$ cat src/rtl/vga_scan_out.sv
// rtl/vga_scan_out.sv - VGA raster timing generator with registered colour/sync output stage (optional border: VGA_BORDER_EN)
module vga_scan_out #(
    parameter int H_VISIBLE = 640,
    parameter int H_FRONT   = 16,
    parameter int H_SYNC    = 96,
    parameter int H_BACK    = 48,
    parameter int V_VISIBLE = 480,
    parameter int V_FRONT   = 10,
    parameter int V_SYNC    = 2,
    parameter int V_BACK    = 33,
    parameter int CLK_DIV   = 2
) (
    input  logic       clk,
    input  logic       rst,
    input  logic [7:0] rgb_in,
    output logic [9:0] hcount,
    output logic [9:0] vcount,
    output logic       visible,
    output logic       frame_start,
    output logic       hsync,
    output logic       vsync,
    output logic [2:0] red,
    output logic [2:0] green,
    output logic [1:0] blue
);

    localparam int H_TOTAL = H_VISIBLE + H_FRONT + H_SYNC + H_BACK;
    localparam int V_TOTAL = V_VISIBLE + V_FRONT + V_SYNC + V_BACK;

    localparam logic [9:0] H_LAST     = 10'(H_TOTAL - 1);
    localparam logic [9:0] V_LAST     = 10'(V_TOTAL - 1);
    localparam logic [9:0] H_VIS      = 10'(H_VISIBLE);
    localparam logic [9:0] V_VIS      = 10'(V_VISIBLE);
    localparam logic [9:0] HS_FIRST   = 10'(H_VISIBLE + H_FRONT);
    localparam logic [9:0] HS_LASTPIX = 10'(H_VISIBLE + H_FRONT + H_SYNC - 1);
    localparam logic [9:0] VS_FIRST   = 10'(V_VISIBLE + V_FRONT);
    localparam logic [9:0] VS_LASTLN  = 10'(V_VISIBLE + V_FRONT + V_SYNC - 1);
    localparam logic [1:0] DIV_LAST   = 2'(CLK_DIV - 1);

    logic [1:0] div_q, div_d;
    logic [9:0] hcount_q, hcount_d;
    logic [9:0] vcount_q, vcount_d;
    logic       tick;
    logic       wrap;
    logic       hs_n, vs_n;
    logic [7:0] colour_q, colour_d;
    logic       hsync_q, vsync_q;
    logic       frame_start_q;

    // With CLK_DIV=1 the divider sits at 0 and tick is permanently high.
    assign tick = (div_q == DIV_LAST);
    assign wrap = tick && (hcount_q == H_LAST) && (vcount_q == V_LAST);

    assign visible = (hcount_q < H_VIS) && (vcount_q < V_VIS);
    assign hs_n    = !((hcount_q >= HS_FIRST) && (hcount_q <= HS_LASTPIX));
    assign vs_n    = !((vcount_q >= VS_FIRST) && (vcount_q <= VS_LASTLN));

    // Divider and scan counter next-state; counters move only on pixel ticks.
    always_comb begin
        div_d    = tick ? 2'd0 : div_q + 2'd1;
        hcount_d = hcount_q;
        vcount_d = vcount_q;
        if (tick) begin
            if (hcount_q == H_LAST) begin
                hcount_d = 10'd0;
                vcount_d = (vcount_q == V_LAST) ? 10'd0 : vcount_q + 10'd1;
            end else begin
                hcount_d = hcount_q + 10'd1;
            end
        end
    end

`ifdef VGA_BORDER_EN
    logic on_border;
    assign on_border = visible &&
                       ((hcount_q == 10'd0) || (hcount_q == H_VIS - 10'd1) ||
                        (vcount_q == 10'd0) || (vcount_q == V_VIS - 10'd1));

    // Colour to load on the next tick: white frame on the visible perimeter, black in blanking.
    always_comb begin
        colour_d = 8'h00;
        if (visible) colour_d = on_border ? 8'hFF : rgb_in;
    end
`else
    // Colour to load on the next tick: pass-through when visible, black in blanking.
    always_comb begin
        colour_d = 8'h00;
        if (visible) colour_d = rgb_in;
    end
`endif

    // Divider and scan position registers.
    always_ff @(posedge clk or posedge rst) begin
        if (rst) begin
            div_q    <= 2'd0;
            hcount_q <= 10'd0;
            vcount_q <= 10'd0;
        end else begin
            div_q    <= div_d;
            hcount_q <= hcount_d;
            vcount_q <= vcount_d;
        end
    end

    // Output stage: one pixel behind the counters so sync and colour stay aligned.
    always_ff @(posedge clk or posedge rst) begin
        if (rst) begin
            hsync_q  <= 1'b1;
            vsync_q  <= 1'b1;
            colour_q <= 8'h00;
        end else if (tick) begin
            hsync_q  <= hs_n;
            vsync_q  <= vs_n;
            colour_q <= colour_d;
        end
    end

    // Single-clk pulse in the cycle after the scan wraps back to (0,0).
    always_ff @(posedge clk or posedge rst) begin
        if (rst) frame_start_q <= 1'b0;
        else     frame_start_q <= wrap;
    end

    assign hcount      = hcount_q;
    assign vcount      = vcount_q;
    assign frame_start = frame_start_q;
    assign hsync       = hsync_q;
    assign vsync       = vsync_q;
    assign red         = colour_q[7:5];
    assign green       = colour_q[4:2];
    assign blue        = colour_q[1:0];

endmodule

$ cat config.mk
export PLATFORM = asap7
export DESIGN_NAME = vga_scan_out
export DESIGN_NICKNAME = d
export VERILOG_FILES = /design/src/rtl/vga_scan_out.sv
export SDC_FILE = /design/constraint.sdc
export NUM_CORES = 1
export LEC_CHECK = 0
export BUFFER_PORTS_ARGS = -buffer_cell BUFx2_ASAP7_75t_R
export CAP_MARGIN = 5
export CORE_ASPECT_RATIO = 0.5
export CORE_MARGIN = 1
export CORE_UTILIZATION = 40
export CORNER = BC
export CTS_BUF_LIST = BUFx8_ASAP7_75t_R
export DETAILED_ROUTE_END_ITERATION = 8
export GPL_TIMING_DRIVEN = 0
export PLACE_DENSITY = 0.75
export SETUP_SLACK_MARGIN = 20.0
export SLEW_MARGIN = 20
export SYNTH_ARGS = -nofsm -noshare
export SYNTH_HDL_FRONTEND = slang
export SYNTH_SLANG_ARGS = --single-unit
$ cat constraint.sdc
# times in ps, capacitances in fF
create_clock -name clk -period 270 [get_ports clk]
set_input_delay 54 -clock clk [delete_from_list [all_inputs] [get_ports clk]]
set_output_delay 54 -clock clk [all_outputs]
set_load 2 [all_outputs]
==> results of run 1 <==
-- worst max-delay path: stages, from the launching register on --
cell and delay, ps:
DFFASRHQNx1 52, INVx1 16, OR3x1 25, OR3x1 26, AND4x1 16, BUFx2 15
-- cell families after synthesis --
group | count (synthesis) | share of synthesized area (%)
simple gates | 53 | 21.94
buf+inv | 42 | 9.085
compound gates | 24 | 11.42
xor+xnor | 9 | 6.097
other cells | 1 | 0.1793
flops | 33 | 51.29
-- cell usage in the layout (no fill, tap or decap), drive strengths merged --
cell type,instances
INV,40
OR2,3
NAND2,2
AND3,2
XNOR2,9
OA22,1
AND2,9
AO22,8
OR3,15
AOI21,3
NOR2,5
AND4,4
BUF,51
AND5,1
DFFASRHQN,33
AO21,3
OA21,5
NOR3,2
OR5,3
OAI21,4
OR4,7
TIEHI,33
-- state kept, by name, indices dropped and copies added, names as in the netlist --
name         cells
frame_start      1
vcount          10
hcount          10
colour_q         8
hsync            1
div_q            2
vsync            1
-- stage by stage --
stage                     utilization (%)  total power, mW  worst slack, ps  area, um^2
final                               52.16           0.3009            28.07       31.03
after CTS                           52.16           0.3028            29.21       31.03
after global placement              50.34           0.1435            61.83       29.95
after detailed placement            50.34           0.1437            60.77       29.95
after global routing                52.16           0.3090            24.16       31.03
after floorplan                         -           0.1371            68.84       25.79
-- path summary, 6_finish.rpt --
check,from,slack (ps),to
setup / recovery,vcount[9]$_DFFE_PP0P_,28,visible
hold / removal,rgb_in[6],29,colour_q[6]$_DFFE_PP0P_
setup reg to reg,hcount[2]$_DFFE_PP0P_,60,vcount[3]$_DFFE_PP0P_
hold reg to reg,div_q[0]$_DFF_PP0_,36,div_q[0]$_DFF_PP0_
max in group asynchronous,rst,127,vsync$_DFFE_PP1P_
min in group asynchronous,rst,71,colour_q[0]$_DFFE_PP0P_
-- cell type report --
cell class | instances | share of cell area, %
flip-flops and latches | 33 | 40.32
tie cells | 33 | 4.652
well taps | 40 | 3.759
multi-input cells | 86 | 31.02
repair buffers | 41 | 9.633
inverters | 37 | 5.451
clock buffers | 5 | 2.820
clock inverters | 3 | 0.6579
plain buffers | 5 | 1.692
-- power by group through the flow --
| stage | logic, mW | registers [mW] | clock network (mW) |
|---|---|---|---|
| 2_1_floorplan | 0.0115 | 0.126 | 0 |
| 3_3_place_gp | 0.0178 | 0.126 | 0 |
| 3_5_place_dp | 0.0180 | 0.126 | 0 |
| 4_1_cts | 0.0181 | 0.123 | 0.162 |
| 5_1_grt | 0.0195 | 0.123 | 0.166 |
| 6_report | 0.0180 | 0.123 | 0.160 |
-- layer usage --
metal / GRT usage, % / share of wire (%)
M2: 13.09 / 38
M3: 10.68 / 47
M4: 2.475 / 8.0
M5: 2.785 / 6.4
M6: 0 / 0
M7: 0 / 0
==> flow_summary.ini, run 1 <==
[yosys]
postSynth.asyncResetShare_pct = 100.0
netlist_top_cells_area = DFFASRHQNx1, INVx1, AO22x1
synth_cell_types = 30
yosysMostFrequentCell = INVx1
synth.avg_cell_area_um2 = 0.1506
syn_inst = 162
synth_largest_area_cell = DFFASRHQNx1
synth_seq_cells = 33
yosysWarnings = 1
synth_top_area_share_pct = 51.29
yosysSeqAreaShare_pct = 51.29
synthFlopType = DFFASRHQNx1
synthesis.area_um2 = 24.39
synth_common_cells = INVx1, DFFASRHQNx1, AND2x2, OR3x1, AO22x1

[route]
dr.pass1.iters = 2
drc_errors = 0
drtAntennaViolNets = 0
wl_m3_um = 205
detail_route.wirelength.m2_um = 167
first_iter_violations = 66
routedWlPerCell_um = 1.544
wl_um = 437
num_vias = 1709
avgViaCountPerCell = 6.039
wl_m4_um = 35

[sta]
relSlewSlack_pct = 34.83
rsz0062_at_grt = false
worst_slew_pin_slew_ps = 208.5
hold_ws_ps = 28.77
slew_viol_final = 0
fin_setup_tns_ps = 0
min_period_ps = 241.9
skew_ps = 2.235
timing.final.crit_share_pct = 89.60
timing.fmax_ghz = 4.133
setup_violations = 0
hold_viol_final = 0

[global_routing]
grt_max_degree = 34
grt_pass1_vias = 1586
grt_pass1_wl_um = 723
grtUsageTotal_pct = 5.827
grt.overflow.total = 0

[worst_setup_path]
critical_path.endpoint_type = output pin
r2r_cells = 6
critPathLaunchType = flip-flop
required_ps = 216
critPathMaxFanout = 4
critPathArrivalTime_ps = 188
criticalPathCategory = reg -> out

[clocking]
h-tree-depth = 2
cts_tree = done
clock_latency_ps = 36
ctsHoldBuffers = 0
cts_setup_buffers = 0
ctsRootBufferMaster = BUFx8
clk_path_buf_depth = 2
ctsResizeCount = 0
cts_buffers = 5
clk_pin_slew_ps = 12
clock_sinks = 33

[floorplanning]
num_rows = 20
dieArea_um2 = 98.11
ios = 42
core_um2 = 59.49
die_w_um = 13.04
start_util_pct = 41.00
die_h_um = 7.522

[cells_and_area]
stdcell_count = 283
syn2layout_area_growth_pct = 27.20
drive_gt1_share_pct = 35.80
fillers = 308
seq_area_um2 = 12.51
num-nets-final = 252
multi_input_area_um2 = 9.623
insertedDiodeCount = 0

[flow_run]
cap_viol_max_count = 0

[pwr]
switching_power_uw = 84.03
clock_power_share_pct = 53.1
seqPwrFrac_pct = 40.9
internal_power_uw = 216.8
peakVddDrop_v = 0.003520
swShare_pct = 27.93
p_comb_share_pct = 6.0
leakagePower_nw = 16.24
power_density_nw_per_um2 = 9697

[worst_hold_path]
hold_path_class = in -> reg
hold_depth = 2

[place]
port_buffers = 41
place_inst = 275
gp_congestion = 0.5120
place_hpwl_um = 333.7

[outcome]
run_status = finished clean
No activity file was read; power rests on OpenSTA's default activity.
==> run 2: changes to the inputs <==
ABC_AREA = 1   (was unset)
PLACE_DENSITY = 0.74   (was 0.75)
==> run 2 against run 1 <==
  * Setup slack improved by 8.8 ps
  * Global-route usage is essentially flat
  * Clock power up 2%
  * Largest power group unchanged
  * Critical endpoint unchanged
  * Die area rose by 19%
  * Critical path depth is 1 higher
  * Total power grew 2.3%
  * Sequential power about the same
  * Final cell count rose by 20%
  * Sequential share of layout area down 6.6 points
  * Critical path type unchanged
  * Design area rose by 20%
==> flow_summary.ini, run 2 <==
[worst_setup_path]
criticalPathCategory = reg -> out
critical_path.endpoint_type = output pin
critPathLaunchType = flip-flop
critPathMaxFanout = 5
critPathArrivalTime_ps = 179
required_ps = 216

[clocking]
clock_latency_ps = 36
ctsHoldBuffers = 0
cts_tree = done
clock_sinks = 33
clk_path_buf_depth = 2
ctsRootBufferMaster = BUFx8
h-tree-depth = 2
clk_pin_slew_ps = 11
cts_buffers = 5

[floorplanning]
start_util_pct = 41.49
dieArea_um2 = 116.4
core_um2 = 72.81
die_w_um = 14.29
die_h_um = 8.145
ios = 42
num_rows = 22

[flow_run]
cap_viol_max_count = 0

[route]
avgViaCountPerCell = 5.921
num_vias = 2013
drc_errors = 0
first_iter_violations = 41
wl_um = 525
routedWlPerCell_um = 1.544
drtAntennaViolNets = 0
dr.pass1.iters = 2

[sta]
setup_slack_ps = 36.88
timing.fmax_ghz = 4.290
skew_ps = 1.577
fin_setup_tns_ps = 0
worst_slew_pin_slew_ps = 210.3
setup_violations = 0
timing.final.crit_share_pct = 86.34
min_period_ps = 233.1
relSlewSlack_pct = 34.29
hold_viol_final = 0
rsz0062_at_grt = false
slew_viol_final = 0

[cells_and_area]
fillers = 373
layout_common_cells = BUFx2, INVx1, DFFASRHQNx1, TIEHIx1, OAI21x1
final_common_cell = BUFx2
num-nets-final = 306
stdcell_count = 340
stdcell_area_um2 = 37.15
insertedDiodeCount = 0
syn2layout_area_growth_pct = 22.97
drive_gt1_share_pct = 33.11

[yosys]
yosysWarnings = 1
synth_common_cells = DFFASRHQNx1, INVx1, OAI21x1, NAND2x1, NOR2x1
synth_largest_area_cell = DFFASRHQNx1
synth_cell_types = 28
syn_inst = 214
synthFlopType = DFFASRHQNx1
postSynth.asyncResetShare_pct = 100.0
synth_seq_cells = 33
yosysSeqAreaShare_pct = 41.41
synthesis.area_um2 = 30.21
synth.avg_cell_area_um2 = 0.1412
yosysMostFrequentCell = DFFASRHQNx1
synth_top_area_share_pct = 41.41
netlist_top_cells_area = DFFASRHQNx1, OAI21x1, NAND2x1

[place]
gp_congestion = 0.5250
port_buffers = 41
dp_slack_ps = 55.86
place_area_um2 = 35.88
place_inst = 331
place_hpwl_um = 409.3

[pwr]
leakagePower_nw = 20.22
peakVddDrop_v = 0.003157
power_density_nw_per_um2 = 8283

[global_routing]
grt_max_degree = 34
grt.overflow.total = 0
grt_pass1_wl_um = 899
grt_pass1_vias = 2003
grtUsageTotal_pct = 5.871

[outcome]
run_status = finished clean

[worst_hold_path]
hold_path_class = in -> reg
==> run 2: changes by cell type in the layout (fill, tap and decap cells not counted), moves of 4 or more <==
cell     change
XNOR2x2      -6
NAND3x1      +5
AO21x1       +6
OR3x1        -8
INVx2        +4
XOR2x2      +12
NAND2x1     +21
AO22x1       -8
OAI21x1     +20
NAND2x2      +5
OA21x2       -5
OR4x1        -5
NOR2x1      +16
BUFx3        +4
==> run 2: routing by layer <==
metal / track usage, % / wire (um) / up-vias
M1: - / - / 785
M2: 12.66 / 200 / 1103
M3: 11.25 / 252 / 87
M4: 1.968 / 38 / 38
M5: 3.004 / 35 / 0
M6: 0 / 0 / 0
M7: 0 / 0 / -
==> run 2: critical path, cell delays in order, from the launching register on <==
cell,delay [ps]
DFFASRHQNx1,49
INVx2,16
AND4x1,30
INVx1,12
NAND2x2,13
INVx1,6
BUFx2,15
==> run 2: worst paths after layout <==
path	startpoint	to	slack, ps	cells past startpoint
worst max-delay path	vcount[7]$_DFFE_PP0P_	visible	37	6
worst min-delay path	rgb_in[7]	colour_q[7]$_DFFE_PP0P_	33	3
worst max register to register	hcount[6]$_DFFE_PP0P_	vcount[4]$_DFFE_PP0P_	95	6
worst min register to register	hsync$_DFFE_PP1P_	hsync$_DFFE_PP1P_	40	1
max in group asynchronous	rst	hsync$_DFFE_PP1P_	127	2
min in group asynchronous	rst	colour_q[7]$_DFFE_PP0P_	73	2
==> run 2: timing repair <==
action,4_1_cts,5_1_grt
resized for setup,0,0
cloned,0,0
setup buffers,1,1
endpoints found under the setup margin,1,1
pin swaps,0,1
==> run 2: kinds of logic after synthesis <==
logic type / after synthesis / share of synthesized area [%]
other cells: 1 / 0.1448
simple gates: 82 / 28.76
buf+inv: 46 / 8.349
flops: 33 / 41.41
xor+xnor: 12 / 6.371
compound gates: 40 / 14.96
==> run 2: cell type report <==
class                           instances  area [um^2]  area share [%]
Buffer                                  6       0.5832           1.570
Clock buffer                            6        1.050           2.826
Clock inverter                          1      0.04374          0.1177
Inverter                               40        1.939           5.220
Multi-Input combinational cell        134        15.13           40.74
Sequential cell                        33        12.51           33.67
Tap cell                               44        1.283           3.454
Tie cell                               33        1.443           3.885
Timing Repair Buffer                   43        3.164           8.516
==> run 2: power breakdown <==
group	switching, mW	total (mW)	internal (mW)	leakage (nW)
sequential	0.00137	0.124	0.123	3.61
clock	0.0628	0.164	0.101	0.930
combinational	0.0133	0.0200	0.00666	15.7
total	0.0775	0.308	0.230	20.2
==> run 2: per-stage QoR <==
step / util (%) / hold WS, ps / power (mW)
final: 51.02 / 33.25 / 0.3077
after detailed placement: 49.28 / 39.73 / 0.1465
after global placement: 49.28 / 39.89 / 0.1462
after CTS: 50.90 / 33.13 / 0.3102
after global routing: 51.02 / 32.86 / 0.3178
after floorplan: - / 38.32 / 0.1392
==> run 3: changes to the inputs <==
CAP_MARGIN = 20   (was 5)
MAX_ROUTING_LAYER = M5   (was unset)
==> run 3 against run 2 <==
  * Highest routed layer unchanged
  * Critical path type unchanged
  * Combinational power about the same
  * Die area unchanged
  * Setup slack got worse by 0.65 ps
  * Critical endpoint unchanged
==> flow_summary.ini, run 3 (synthesis results as in run 2) <==
[outcome]
run_status = finished clean

[route]
detail_route.wirelength.m2_um = 200
wl_um = 521
routedWlPerCell_um = 1.532
drc_errors = 0
first_iter_violations = 33
num_vias = 1993
wl_m3_um = 251
avgViaCountPerCell = 5.862
dr.pass1.iters = 3
wl_m4_um = 37
drtAntennaViolNets = 0

[worst_setup_path]
critPathMaxFanout = 5
criticalPathCategory = reg -> out
critical_path.endpoint_type = output pin
critPathLaunchType = flip-flop
critPathArrivalTime_ps = 180
required_ps = 216

[floorplanning]
ios = 42
die_h_um = 8.145
dieArea_um2 = 116.4
start_util_pct = 41.49
die_w_um = 14.29
num_rows = 22
core_um2 = 72.81

[sta]
fin_setup_tns_ps = 0
relSlewSlack_pct = 34.68
min_period_ps = 233.8
slew_viol_final = 0
timing.final.crit_share_pct = 86.58
skew_ps = 1.960
rsz0062_at_grt = false
worst_slew_pin_slew_ps = 209.0
setup_violations = 0
hold_viol_final = 0
timing.fmax_ghz = 4.278
setup_slack_ps = 36.23

[pwr]
power_density_nw_per_um2 = 8284
leakagePower_nw = 20.22
peakVddDrop_v = 0.003157

[clocking]
ctsRootBufferMaster = BUFx8
h-tree-depth = 2
ctsResizeCount = 0
clk_path_buf_depth = 2
cts_tree = done
clock_latency_ps = 36
ctsHoldBuffers = 0
cts_buffers = 5
clk_pin_slew_ps = 11
clock_sinks = 33

[place]
port_buffers = 41
gp_congestion = 0.5660
place_hpwl_um = 409.3
place_area_um2 = 35.88
place_inst = 331
dp_slack_ps = 55.79

[worst_hold_path]
hold_path_class = in -> reg

[flow_run]
cap_viol_max_count = 0

[cells_and_area]
stdcell_count = 340
final_common_cell = BUFx2
drive_gt1_share_pct = 33.11
insertedDiodeCount = 0
num-nets-final = 306
fillers = 373
final_util_pct = 51.02
stdcell_area_um2 = 37.15
syn2layout_area_growth_pct = 22.97
layout_common_cells = BUFx2, INVx1, DFFASRHQNx1, TIEHIx1, OAI21x1

[global_routing]
grt.overflow.total = 0
grt_max_degree = 34
grt_pass1_vias = 1998
grt_pass1_wl_um = 904
grtUsageTotal_pct = 7.639
[run 3: worst paths after layout]
kind,startpoint,endpoint,slack (ps),depth (start not counted)
worst min register to register,hsync$_DFFE_PP1P_,hsync$_DFFE_PP1P_,40,1
worst max register to register,hcount[6]$_DFFE_PP0P_,vcount[4]$_DFFE_PP0P_,96,6
worst max-delay path,vcount[7]$_DFFE_PP0P_,visible,36,6
worst min-delay path,rgb_in[7],colour_q[7]$_DFFE_PP0P_,33,3
min in group asynchronous,rst,vcount[1]$_DFFE_PP0P_,73,2
max in group asynchronous,rst,hsync$_DFFE_PP1P_,128,2
[run 3: per-layer routing]
layer  global-route usage, %  share of wire, %
M5                     2.747               6.0
M3                     11.41                48
M2                     12.72                38
M6                         -                 0
M4                     1.935               7.1
M7                         -                 0
[run 3: layout make-up]
type,count,area [um^2],share of cell area (%)
Buffer,6,0.5832,1.570
Clock buffer,6,1.050,2.826
Clock inverter,1,0.04374,0.1177
Inverter,40,1.939,5.220
Multi-Input combinational cell,134,15.13,40.74
Sequential cell,33,12.51,33.67
Tap cell,44,1.283,3.454
Tie cell,33,1.443,3.885
Timing Repair Buffer,43,3.164,8.516
[run 3: worst max-delay path, stage by stage, from the launching register on]
cell and delay [ps]:
DFFASRHQNx1 50, INVx2 16, AND4x1 30, INVx1 12, NAND2x2 13, INVx1 6
BUFx2 15
[run 3: power breakdown]
part	leakage [nW]	internal [mW]	switching, mW
logic	15.7	0.00666	0.0133
clock network	0.930	0.101	0.0628
registers	3.61	0.123	0.00137
[run 3: what timing repair did]
item	4_1_cts	5_1_grt
setup buffers	1	1
setup endpoints to repair	1	1
pin swaps	0	1
[run 3: metrics by stage]
stage | hold slack (ps) | total power [mW]
after floorplan | 38.32 | 0.1392
after global placement | 39.90 | 0.1462
after detailed placement | 39.73 | 0.1465
after CTS | 33.11 | 0.3102
after global routing | 32.87 | 0.3178
final | 33.23 | 0.3077
